==> config.mk <==
export PLATFORM = asap7
export DESIGN_NAME = apb_master_arb
export DESIGN_NICKNAME = d
export VERILOG_FILES = /design/src/rtl/apb_pkg.sv /design/src/rtl/apb_rr_arb2.sv /design/src/rtl/apb_master_arb.sv
export SDC_FILE = /design/constraint.sdc
export NUM_CORES = 1
export LEC_CHECK = 0
export BUFFER_PORTS_ARGS = -buffer_cell BUFx2_ASAP7_75t_R
export CORE_MARGIN = 1.2
export CORE_UTILIZATION = 54
export CORNER = TC
export CTS_BUF_LIST = BUFx4_ASAP7_75t_R BUFx8_ASAP7_75t_R
export CTS_CLUSTER_DIAMETER = 5
export DETAILED_ROUTE_END_ITERATION = 10
export PLACE_DENSITY_LB_ADDON = 0.2
export SYNTH_ARGS = -nofsm -noshare
export SYNTH_HDL_FRONTEND = slang
export SYNTH_SLANG_ARGS = --single-unit
==> constraint.sdc <==
# times in ps, capacitances in fF
create_clock -name PCLK -period 270 [get_ports PCLK]
set_clock_uncertainty 10 [all_clocks]
set_input_delay 40.5 -clock PCLK [delete_from_list [all_inputs] [get_ports PCLK]]
set_output_delay 40.5 -clock PCLK [all_outputs]
set_load 0.5 [all_outputs]
==> src/rtl/apb_pkg.sv <==
// Shared definitions for the APB master slice.
//   apb_state_t  : bus sequencer states (IDLE / SETUP / ACCESS)
//   APB_IDLE_SEL : all-zero PSEL pattern, sliced to NSLV bits by users
//   clog2        : ceiling log2 used for the slave decode and timer widths
package apb_pkg;

  typedef enum logic [1:0] {
    IDLE,
    SETUP,
    ACCESS
  } apb_state_t;

  localparam int unsigned APB_MAX_SLV = 32;
  localparam logic [APB_MAX_SLV-1:0] APB_IDLE_SEL = '0;

  function automatic int unsigned clog2(input int unsigned v);
    int unsigned r;
    r = 0;
    for (int unsigned p = 1; p < v; p = p << 1) begin
      r = r + 1;
    end
    return r;
  endfunction

endpackage

==> src/rtl/apb_rr_arb2.sv <==
// Two-way round-robin arbiter.
//   PCLK, PRESETn : clock, asynchronous active-low reset
//   valid[1:0]    : request lines (bit N = requester N)
//   advance       : pointer update strobe, asserted when the grant is taken
//   gnt[1:0]      : one-hot combinational grant (zero when nothing valid)
// After reset the pointer favours requester 0.
module apb_rr_arb2 (
  input  logic       PCLK,
  input  logic       PRESETn,
  input  logic [1:0] valid,
  input  logic       advance,
  output logic [1:0] gnt
);

  // 1 = requester 1 was granted most recently
  logic last_q;

  always_comb begin
    gnt = 2'b00;
    case (valid)
      2'b01:   gnt = 2'b01;
      2'b10:   gnt = 2'b10;
      2'b11:   gnt = last_q ? 2'b01 : 2'b10;
      default: gnt = 2'b00;
    endcase
  end

  always_ff @(posedge PCLK or negedge PRESETn) begin
    if (!PRESETn) begin
      last_q <= 1'b1;
    end else if (advance && (gnt != 2'b00)) begin
      last_q <= gnt[1];
    end
  end

endmodule

==> src/rtl/apb_master_arb.sv <==
// APB3 bus master shared by two local requesters.
//   PCLK, PRESETn                       : clock, asynchronous active-low reset
//   reqN_valid/write/addr/wdata (N=0,1) : transfer request, held until reqN_done
//   reqN_done/rdata/err                 : registered completion pulse, read data, timeout flag
//   PSEL/PENABLE/PWRITE/PADDR/PWDATA    : registered APB master outputs
//   PRDATA/PREADY                       : APB slave response (PRDATA already muxed)
// Round-robin grant in IDLE, one SETUP cycle, then ACCESS until PREADY or
// TMO consecutive wait cycles (abort with err=1, rdata=0).
module apb_master_arb #(
  parameter int DWIDTH = 8,
  parameter int AWIDTH = 4,
  parameter int NSLV   = 4,
  parameter int TMO    = 15
) (
  input  logic              PCLK,
  input  logic              PRESETn,
  input  logic              req0_valid,
  input  logic              req0_write,
  input  logic [AWIDTH-1:0] req0_addr,
  input  logic [DWIDTH-1:0] req0_wdata,
  output logic              req0_done,
  output logic [DWIDTH-1:0] req0_rdata,
  output logic              req0_err,
  input  logic              req1_valid,
  input  logic              req1_write,
  input  logic [AWIDTH-1:0] req1_addr,
  input  logic [DWIDTH-1:0] req1_wdata,
  output logic              req1_done,
  output logic [DWIDTH-1:0] req1_rdata,
  output logic              req1_err,
  output logic [NSLV-1:0]   PSEL,
  output logic              PENABLE,
  output logic              PWRITE,
  output logic [AWIDTH-1:0] PADDR,
  output logic [DWIDTH-1:0] PWDATA,
  input  logic [DWIDTH-1:0] PRDATA,
  input  logic              PREADY
);

  import apb_pkg::*;

  localparam int unsigned SW = clog2(NSLV);
  localparam int unsigned TW = clog2(TMO + 1);
  localparam logic [TW-1:0] TMO_LAST = TW'(TMO - 1);

  apb_state_t        state_q, state_d;
  logic              owner_q, owner_d;
  logic [NSLV-1:0]   psel_q, psel_d;
  logic              penable_q, penable_d;
  logic              pwrite_q, pwrite_d;
  logic [AWIDTH-1:0] paddr_q, paddr_d;
  logic [DWIDTH-1:0] pwdata_q, pwdata_d;
  logic [TW-1:0]     tmr_q, tmr_d;
  logic [1:0]        done_q, done_d;
  logic [1:0]        err_q, err_d;
  logic [DWIDTH-1:0] rdata0_q, rdata0_d;
  logic [DWIDTH-1:0] rdata1_q, rdata1_d;

  logic [1:0] arb_valid;
  logic [1:0] gnt;
  logic       advance;

  // A requester still holds valid during its own done cycle; that belongs to
  // the finished transfer, so it is masked and only a request still present
  // afterwards is treated as new.
  assign arb_valid = {req1_valid & ~done_q[1], req0_valid & ~done_q[0]};

  apb_rr_arb2 u_arb (
    .PCLK    (PCLK),
    .PRESETn (PRESETn),
    .valid   (arb_valid),
    .advance (advance),
    .gnt     (gnt)
  );

  always_comb begin
    state_d   = state_q;
    owner_d   = owner_q;
    psel_d    = psel_q;
    penable_d = penable_q;
    pwrite_d  = pwrite_q;
    paddr_d   = paddr_q;
    pwdata_d  = pwdata_q;
    tmr_d     = tmr_q;
    done_d    = 2'b00;
    err_d     = 2'b00;
    rdata0_d  = rdata0_q;
    rdata1_d  = rdata1_q;
    advance   = 1'b0;

    case (state_q)
      IDLE: begin
        if (gnt != 2'b00) begin
          advance   = 1'b1;
          owner_d   = gnt[1];
          pwrite_d  = gnt[1] ? req1_write : req0_write;
          paddr_d   = gnt[1] ? req1_addr  : req0_addr;
          pwdata_d  = pwrite_d ? (gnt[1] ? req1_wdata : req0_wdata) : '0;
          psel_d    = APB_IDLE_SEL[NSLV-1:0];
          psel_d[paddr_d[AWIDTH-1 -: SW]] = 1'b1;
          penable_d = 1'b0;
          state_d   = SETUP;
        end
      end

      SETUP: begin
        penable_d = 1'b1;
        state_d   = ACCESS;
      end

      ACCESS: begin
        if (PREADY || (tmr_q == TMO_LAST)) begin
          state_d         = IDLE;
          psel_d          = APB_IDLE_SEL[NSLV-1:0];
          penable_d       = 1'b0;
          tmr_d           = '0;
          done_d[owner_q] = 1'b1;
          err_d[owner_q]  = ~PREADY;
          if (!PREADY) begin
            if (owner_q) rdata1_d = '0;
            else         rdata0_d = '0;
          end else if (!pwrite_q) begin
            if (owner_q) rdata1_d = PRDATA;
            else         rdata0_d = PRDATA;
          end
        end else begin
          tmr_d = tmr_q + 1'b1;
        end
      end

      default: begin
        state_d   = IDLE;
        psel_d    = APB_IDLE_SEL[NSLV-1:0];
        penable_d = 1'b0;
        tmr_d     = '0;
      end
    endcase
  end

  always_ff @(posedge PCLK or negedge PRESETn) begin
    if (!PRESETn) begin
      state_q   <= IDLE;
      owner_q   <= 1'b0;
      psel_q    <= '0;
      penable_q <= 1'b0;
      pwrite_q  <= 1'b0;
      paddr_q   <= '0;
      pwdata_q  <= '0;
      tmr_q     <= '0;
      done_q    <= '0;
      err_q     <= '0;
      rdata0_q  <= '0;
      rdata1_q  <= '0;
    end else begin
      state_q   <= state_d;
      owner_q   <= owner_d;
      psel_q    <= psel_d;
      penable_q <= penable_d;
      pwrite_q  <= pwrite_d;
      paddr_q   <= paddr_d;
      pwdata_q  <= pwdata_d;
      tmr_q     <= tmr_d;
      done_q    <= done_d;
      err_q     <= err_d;
      rdata0_q  <= rdata0_d;
      rdata1_q  <= rdata1_d;
    end
  end

  assign PSEL       = psel_q;
  assign PENABLE    = penable_q;
  assign PWRITE     = pwrite_q;
  assign PADDR      = paddr_q;
  assign PWDATA     = pwdata_q;
  assign req0_done  = done_q[0];
  assign req1_done  = done_q[1];
  assign req0_err   = err_q[0];
  assign req1_err   = err_q[1];
  assign req0_rdata = rdata0_q;
  assign req1_rdata = rdata1_q;

endmodule
==> results.py, run 1 <==
metrics = {
    "setup_path": {
        "setup.worst_path.start": "done_q[1]",
        "criticalPathCategory": "flop to flop",
        "critPathCaptureType": "flop",
        "rrSetupSlack_ps": 17,
        "arrival_ps": 294,
        "r2r_start": "done_q[1]",
        "cp.required_ps": 312,
        "critPathMaxFanout": 16,
        "cp-start-kind": "flop",
    },
    "cts": {
        "path_clk_slew_ps": 25,
        "cts_htree_levels": 2,
        "cts.path.max_buffers": 2,
        "clk_latency_ps": 57,
        "tritoncts": "built",
        "cts_buffers": 5,
        "clock_sinks": 45,
        "clockRootBuffer": "BUFx4",
        "postCtsResizedCells": 0,
    },
    "floorplanning": {
        "die-area_um2": 105,
        "core_um2": 58.8,
        "initial_core_util_pct": 56.9,
        "die_y_um": 10.3,
        "fp.dieW_um": 10.3,
        "rows": 28,
        "ios": 77,
    },
    "run": {
        "cap_violations": 0,
    },
    "min_path": {
        "hp-start": "req0_addr[2]",
        "hp-class": "input port to flop",
    },
    "grt": {
        "grt_pass1_vias": 2627,
        "grt_max_degree": 31,
        "grt_use_total_pct": 8.25,
        "grt_pass1_wl_um": 1170,
        "grt.overflow.total": 0,
    },
    "synth": {
        "ys_ff_latch": 45,
        "synth_flop_cell": "DFFASRHQNx1",
        "seq_area_frac_synth_pct": 51.0,
        "synthCells": 229,
        "async_reset_ff_share_pct": 100,
        "synth_area_leaders": "DFFASRHQNx1 51%, INVx1 6.1%, AND4x1 5.8%",
        "ys_warn_count": 1,
        "synth.most_common_cell": "INVx1",
        "yosys.cell_types.count": 31,
        "yosysTopAreaCell": "DFFASRHQNx1",
        "ys_top_cells_by_count": "47 x INVx1, 45 x DFFASRHQNx1, 20 x AO21x1",
        "netlist_area_um2": 33.4,
        "yosys.area.top_type_share_pct": 51.0,
        "syn_avg_cell_area_um2": 0.146,
    },
    "sta": {
        "fmax_mhz": 3960,
        "drv_slew": 0,
        "hold_violations": 0,
        "slew_headroom_pct": 58.3,
        "worst_pin_slew_ps": 134,
        "finalSetupViolCount": 0,
        "tns_ps": 0,
        "grt_setup_unrepaired": "false",
        "finalCriticalPeriod_ps": 253,
        "period_share_pct": 93.6,
    },
    "run_status": {
        "outcome": "finished clean",
    },
    "cells_and_area": {
        "diodes": 0,
        "final_core_util_pct": 74.0,
        "syn_to_final_growth_pct": 30.0,
        "final-seq-area_um2": 17.1,
        "nNetsFinal": 394,
        "fillerInstances": 333,
        "drive_gt1_share_pct": 43.8,
        "multiInputGateArea_um2": 12.8,
    },
    "place": {
        "gp_congestion": 0.575,
        "dp_hpwl_um": 557,
        "io_buffers": 76,
    },
    "detailed_routing": {
        "vias_per_cell": 6.48,
        "drtIter0Drc": 51,
        "drtPass1Iterations": 3,
        "vias": 2668,
        "drt_wl_total_um": 725,
        "antenna_left": 0,
        "wl_per_cell_um": 1.76,
        "remaining_drc_errors": 0,
    },
    "pwr": {
        "powerDensity_nw_per_um2": 19900,
        "ir_worst_vdd_mv": 4.80,
        "p_leak_nw": 29.3,
    },
}
[worst paths after layout]
| check | endpoint | cells past startpoint |
|---|---|---|
| worst max-delay path | u_arb.last_q | 5 |
| worst min-delay path | PSEL[0] | 3 |
| worst max register to register | u_arb.last_q | 5 |
| worst min register to register | PADDR[3] | 1 |
| max in group asynchronous | req0_rdata[6] | 3 |
| min in group asynchronous | tmr_q[2] | 2 |
[where the power goes]
group          leakage, nW  internal (mW)  switching, mW
combinational         21.0          0.214          0.200
sequential            7.21          0.290         0.0424
clock                 1.13         0.0592         0.0610
total                 29.3          0.564          0.303
[critical path, stage by stage (launching register included)]
cell and delay, ps:
DFFASRHQNx1 68, AO22x2 35, NAND3x1 41, BUFx3 46, NOR2x1 20, AO21x1 25
[layout by cell type (no fill, tap or decap), drive strengths merged, types with 5 or more instances in the layout]
| cell type | instances |
|---|---|
| AND3 | 5 |
| TIEHI | 45 |
| DFFASRHQN | 45 |
| AND4 | 19 |
| OA211 | 13 |
| AO22 | 11 |
| NAND2 | 6 |
| AND2 | 7 |
| BUF | 96 |
| AO21 | 36 |
| INV | 51 |
[final cells by class]
type / instances / area share, %
flip-flops and latches: 45 / 39.2
multi-input cells: 119 / 29.5
repair buffers: 89 / 15.6
inverters: 50 / 5.26
tie cells: 45 / 4.53
well taps: 56 / 3.76
clock buffers: 7 / 1.98
clock inverters: 1 / 0.134
[per-stage QoR]
| step | cell area (um2) | power [mW] | cells | setup WS [ps] | hold WS, ps |
|---|---|---|---|---|---|
| 2_1_floorplan | 35.4 | 0.623 | 273 | 34.8 | 3.83 |
| 3_3_place_gp | 42.3 | 0.740 | 402 | 17.7 | 50.8 |
| 3_5_place_dp | 42.3 | 0.747 | 402 | 12.7 | 52.9 |
| 4_1_cts | 43.3 | 0.864 | 411 | 8.72 | 3.00 |
| 5_1_grt | 43.5 | 0.901 | 412 | 10.3 | 1.76 |
| 6_report | 43.5 | 0.867 | 412 | 17.3 | 2.61 |
[sequential cells by signal, indices dropped and copies added, names as in the netlist]
name and cells:
err_q 2, PSEL 4, PADDR 4, PWRITE 1, tmr_q 4, PWDATA 8
req0_rdata 8, done_q 2, owner_q 1, u_arb.last_q 1, state_q 2, req1_rdata 8
[what timing repair did]
| action | in CTS | in global routing |
|---|---|---|
| hold endpoints to repair | 28 | 0 |
| setup endpoints to repair | 0 | 5 |
| setup buffers | 0 | 1 |
| hold buffers | 1 | 0 |
[kinds of logic after synthesis]
kind of cell	Yosys count	share of synthesized area, %
compound gates	74	25.2
flops	45	51.0
other cells	1	0.131
simple gates	45	13.2
buf+inv	64	10.5
[layer usage]
metal | track usage (%) | routed length, um
M6 | 0 | 0
M2 | 16.5 | 245
M7 | 0 | 0
M4 | 3.31 | 75
M5 | 4.16 | 50
M3 | 16.5 | 354
(Power assumes the default switching activity.)
==> run 2, diff against run 1 <==
Settings changed: RECOVER_POWER set to 100.
==> run 2 against run 1 <==
Critical endpoint is now PWDATA[0]. Register-to-register slack got worse by 4 ps. Via count increased by 0.60%. Wire length increased by 0.14%. Clock-buffer cell count unchanged. Cell area decreased by 0.50%. Flip-flop and latch count unchanged. Largest cell class unchanged. Utilization decreased by 0.37 points. Global-route usage unchanged. Cell count unchanged. Non-clock buffer count unchanged. Sequential power about the same.
==> results.py, run 2 (synthesis results as in run 1) <==
metrics = {
    "run_status": {
        "outcome": "finished clean",
    },
    "pwr": {
        "clkPwrFrac_pct": 14.0,
        "ir_worst_vdd_mv": 4.72,
        "pwr-share-comb_pct": 47.4,
        "powerDensity_nw_per_um2": 19800,
        "switchingPower_mw": 0.300,
        "p_total_mw": 0.858,
        "pwr-share-seq_pct": 38.6,
        "p_leak_nw": 28.7,
        "p_sw_share_pct": 34.9,
        "p_int_mw": 0.558,
    },
    "sta": {
        "period_share_pct": 95.2,
        "drv_slew": 0,
        "finalSetupViolCount": 0,
        "tns_ps": 0,
        "grt_setup_unrepaired": "false",
        "finalCriticalPeriod_ps": 257,
        "hold_violations": 0,
        "whs_ps": 2.27,
        "slew_headroom_pct": 59.2,
        "worst_pin_slew_ps": 131,
        "fmax_mhz": 3890,
    },
    "min_path": {
        "hp-start": "req0_addr[2]",
        "hp-class": "input port to flop",
    },
    "grt": {
        "grt.overflow.total": 0,
        "grt_pass1_wl_um": 1170,
        "grt_pass1_vias": 2627,
        "grt_use_total_pct": 8.25,
        "grt_max_degree": 31,
    },
    "floorplanning": {
        "initial_core_util_pct": 56.9,
        "die-area_um2": 105,
        "fp.dieW_um": 10.3,
        "core_um2": 58.8,
        "die_y_um": 10.3,
        "rows": 28,
        "ios": 77,
    },
    "place": {
        "gp_congestion": 0.575,
        "dp_hpwl_um": 557,
        "io_buffers": 76,
    },
    "cts": {
        "cts_htree_levels": 2,
        "clockRootBuffer": "BUFx4",
        "cts.path.max_buffers": 2,
        "clk_latency_ps": 56,
        "cts_buffers": 5,
        "path_clk_slew_ps": 25,
        "clock_sinks": 45,
        "tritoncts": "built",
    },
    "detailed_routing": {
        "vias_per_cell": 6.51,
        "m2_length_um": 241,
        "drtPass1Iterations": 3,
        "drt_wl_total_um": 726,
        "wl_per_cell_um": 1.76,
        "drtIter0Drc": 52,
        "route.m4.wl_um": 80,
        "remaining_drc_errors": 0,
        "route.m3.wl_um": 353,
        "vias": 2684,
        "antenna_left": 0,
    },
    "setup_path": {
        "arrival_ps": 286,
        "critPathMaxFanout": 16,
        "setup.worst_path.start": "done_q[1]",
        "critPathCaptureType": "flop",
        "cp.required_ps": 299,
        "cp-start-kind": "flop",
        "r2r_start": "done_q[1]",
        "criticalPathCategory": "flop to flop",
    },
    "cells_and_area": {
        "syn_to_final_growth_pct": 29.3,
        "drive_gt1_share_pct": 41.6,
        "final_core_util_pct": 73.6,
        "final_cell_mix": "79 x BUFx2, 49 x INVx1, 45 x DFFASRHQNx1, 45 x TIEHIx1, 20 x AO21x1",
        "final_common_cell": "BUFx2",
        "diodes": 0,
        "nNetsFinal": 394,
    },
    "run": {
        "cap_violations": 0,
    },
}
==> run 2: changes by cell type in the layout (fill, tap and decap cells not counted) <==
cell,delta
INVx1,+2
BUFx2,+2
INVx3,-1
BUFx3,-1
BUFx6f,-1
AO22x1,+6
AO22x2,-6
INVx2,-1
==> run 2: final timing paths <==
check / to / slack (ps) / cells past startpoint
setup / recovery: PWDATA[0] / 13 / 4
hold reg to reg: PADDR[3] / 52 / 1
min in group asynchronous: tmr_q[2] / 7 / 2
hold / removal: PSEL[0] / 2 / 3
max in group asynchronous: req0_rdata[3] / 147 / 3
setup reg to reg: PWDATA[0] / 13 / 4
==> run 2: cell type report <==
cell class / instances / area (um2)
clock buffers: 7 / 0.860
clock inverters: 1 / 0.0583
fillers: 335 / 15.5
inverters: 50 / 2.25
multi-input cells: 119 / 12.7
flip-flops and latches: 45 / 17.1
well taps: 56 / 1.63
tie cells: 45 / 1.97
repair buffers: 89 / 6.69
==> run 2: per-layer routing <==
| layer | track usage [%] | up-vias | share of wire (%) |
|---|---|---|---|
| M7 | 0 | - | 0 |
| M6 | 0 | 0 | 0 |
| M5 | 4.16 | 0 | 6.9 |
| M4 | 3.31 | 54 | 11 |
| M3 | 16.5 | 213 | 49 |
| M2 | 16.5 | 1430 | 33 |
| M1 | - | 987 | - |
==> run 2: what timing repair did <==
| item | in CTS | in global routing |
|---|---|---|
| endpoints found under the setup margin | 0 | 5 |
| hold endpoints to repair | 28 | 0 |
| setup buffers | 0 | 1 |
| hold buffers | 1 | 0 |
| resized for setup | 0 | 0 |
==> run 2: through the flow <==
stage	worst slack (ps)	instance area [um2]	std cells
floorplan	34.8	35.4	273
global placement	17.7	42.3	402
detailed placement	12.7	42.3	402
CTS	8.72	43.3	411
global route	6.41	43.3	412
finish	13.1	43.3	412
==> run 2: critical path, stage by stage (launching register included) <==
cell and delay [ps]:
DFFASRHQNx1 68, AO22x1 38, NAND3x1 44, BUFx3 46, AO22x1 32
==> run 2: power groups by stage <==
stage	sequential (mW)	clock [mW]	combinational [mW]
3_5_place_dp	0.338	0	0.409
6_report	0.331	0.120	0.407
3_3_place_gp	0.337	0	0.403
2_1_floorplan	0.328	0	0.296
4_1_cts	0.333	0.121	0.411
5_1_grt	0.336	0.126	0.430
==> run 3, diff against run 2 <==
Clock period 270 ps to 261 ps, I/O delays scaled along.
==> run 3 against run 2 <==
Cell area decreased by 0.27%. Non-clock buffer count did not move. Critical path type unchanged. Flip-flop and latch count unchanged. Setup slack lost 2.2 ps. Cell count unchanged. Hold slack worse by 0.25 ps. Utilization decreased by 0.20 points. Register-to-register slack got worse by 2 ps. Clock-buffer cell count increased by 1. Sequential power grew 4%. Global-route usage is 0.093 points higher.
==> results.py, run 3 (synthesis results as in run 1) <==
metrics = {
    "cts": {
        "path_clk_slew_ps": 25,
        "clock_sinks": 45,
        "cts_buffers": 5,
        "postCtsResizedCells": 0,
        "clk_latency_ps": 56,
        "clockRootBuffer": "BUFx4",
        "cts.path.max_buffers": 2,
        "cts_htree_levels": 2,
        "tritoncts": "built",
    },
    "detailed_routing": {
        "drt_wl_total_um": 714,
        "wl_per_cell_um": 1.73,
        "drtIter0Drc": 42,
        "remaining_drc_errors": 0,
        "vias": 2681,
        "antenna_left": 0,
        "drtPass1Iterations": 4,
        "vias_per_cell": 6.51,
    },
    "place": {
        "gp_congestion": 0.560,
        "io_buffers": 76,
        "dp_slack_ps": 14.8,
        "dp_hpwl_um": 551,
    },
    "cells_and_area": {
        "fillerInstances": 331,
        "final_common_cell": "BUFx2",
        "diodes": 0,
        "multiInputGateArea_um2": 12.8,
        "syn_to_final_growth_pct": 29.0,
        "final_cell_mix": "80 x BUFx2, 49 x INVx1, 45 x DFFASRHQNx1, 45 x TIEHIx1, 20 x AO21x1",
        "final-seq-area_um2": 17.1,
        "drive_gt1_share_pct": 42.7,
        "nNetsFinal": 394,
    },
    "sta": {
        "fmax_mhz": 4000,
        "worst_pin_slew_ps": 116,
        "tns_ps": 0,
        "setup_ws_ps": 10.9,
        "finalSetupViolCount": 0,
        "slew_headroom_pct": 63.9,
        "drv_slew": 0,
        "finalCriticalPeriod_ps": 250,
        "period_share_pct": 95.8,
        "hold_violations": 0,
        "grt_setup_unrepaired": "false",
    },
    "grt": {
        "grt_use_total_pct": 8.35,
        "grt_pass1_wl_um": 1180,
        "grt.overflow.total": 0,
        "grt_max_degree": 28,
        "grt_pass1_vias": 2602,
    },
    "run": {
        "cap_violations": 0,
    },
    "setup_path": {
        "critPathCaptureType": "flop",
        "cp-start-kind": "flop",
        "arrival_ps": 292,
        "critPathMaxFanout": 8,
        "criticalPathCategory": "flop to flop",
        "cp.required_ps": 303,
    },
    "floorplanning": {
        "ios": 77,
        "die-area_um2": 105,
        "fp.dieW_um": 10.3,
        "die_y_um": 10.3,
        "core_um2": 58.8,
        "rows": 28,
        "initial_core_util_pct": 56.9,
    },
    "pwr": {
        "powerDensity_nw_per_um2": 20400,
        "p_leak_nw": 28.5,
        "ir_worst_vdd_mv": 4.82,
    },
    "run_status": {
        "outcome": "finished clean",
    },
    "min_path": {
        "hp-class": "input port to flop",
    },
}
## run 3: cell count changes in the layout (fill, tap and decap cells not counted)
cell    delta
BUFx2      +1
BUFx6f     -1
AO22x2     +6
AO22x1     -6
INVx2      -1
BUFx8      -2
OR4x1      +2
OR4x2      -2
BUFx4      +3
## run 3: path summary, 6_finish.rpt
| check | to | slack [ps] | cells past startpoint | start |
|---|---|---|---|---|
| worst max-delay path | req0_rdata[1] | 11 | 4 | tmr_q[1] |
| worst min-delay path | PSEL[0] | 2 | 3 | req0_addr[2] |
| worst max register to register | req0_rdata[1] | 11 | 4 | tmr_q[1] |
| worst min register to register | PADDR[3] | 48 | 1 | PADDR[3] |
| max in group asynchronous | req1_rdata[5] | 136 | 3 | PRESETn |
| min in group asynchronous | tmr_q[2] | 3 | 2 | PRESETn |
## run 3: worst max-delay path, stage by stage (launching register included)
cell and delay, ps:
DFFASRHQNx1 71, OR2x2 32, OA31x2 34, OR4x1 62, AO21x2 35
## run 3: repair_timing
item,4_1_cts,5_1_grt
setup buffers,0,0
setup endpoints to repair,0,8
endpoints found under the hold margin,25,2
hold buffers,1,1
## run 3: area by class of cell
| type | instances | share of cell area [%] |
|---|---|---|
| inverter | 50 | 5.20 |
| tap | 56 | 3.79 |
| clock buffer | 8 | 1.89 |
| multi-input combinational | 119 | 29.7 |
| tie | 45 | 4.56 |
| timing repair buffer | 89 | 15.3 |
| sequential | 45 | 39.5 |
## run 3: where the power goes
part / total, mW / internal (mW) / switching [mW]
registers: 0.344 / 0.300 / 0.0437
logic: 0.419 / 0.215 / 0.203
clock network: 0.116 / 0.0550 / 0.0608
total: 0.878 / 0.571 / 0.308
## run 3: metal layers
layer / GRT usage [%] / routed length [um]
M4: 3.35 / 74
M5: 3.51 / 44
M6: 0 / 0
M2: 17.7 / 253
M3: 16.3 / 342
M7: 0 / 0
## run 3: stage by stage
| step | hold WS, ps | total power [mW] | utilization, % | std cells | area [um2] |
|---|---|---|---|---|---|
| after CTS | 0.836 | 0.885 | 73.5 | 411 | 43.2 |
| after detailed placement | 48.8 | 0.771 | 72.0 | 402 | 42.3 |
| after floorplan | 2.48 | 0.645 | - | 273 | 35.4 |
| final | 2.02 | 0.878 | 73.4 | 412 | 43.1 |
| after global routing | 0.642 | 0.916 | 73.4 | 412 | 43.1 |
| after global placement | 48.4 | 0.766 | 72.0 | 402 | 42.3 |
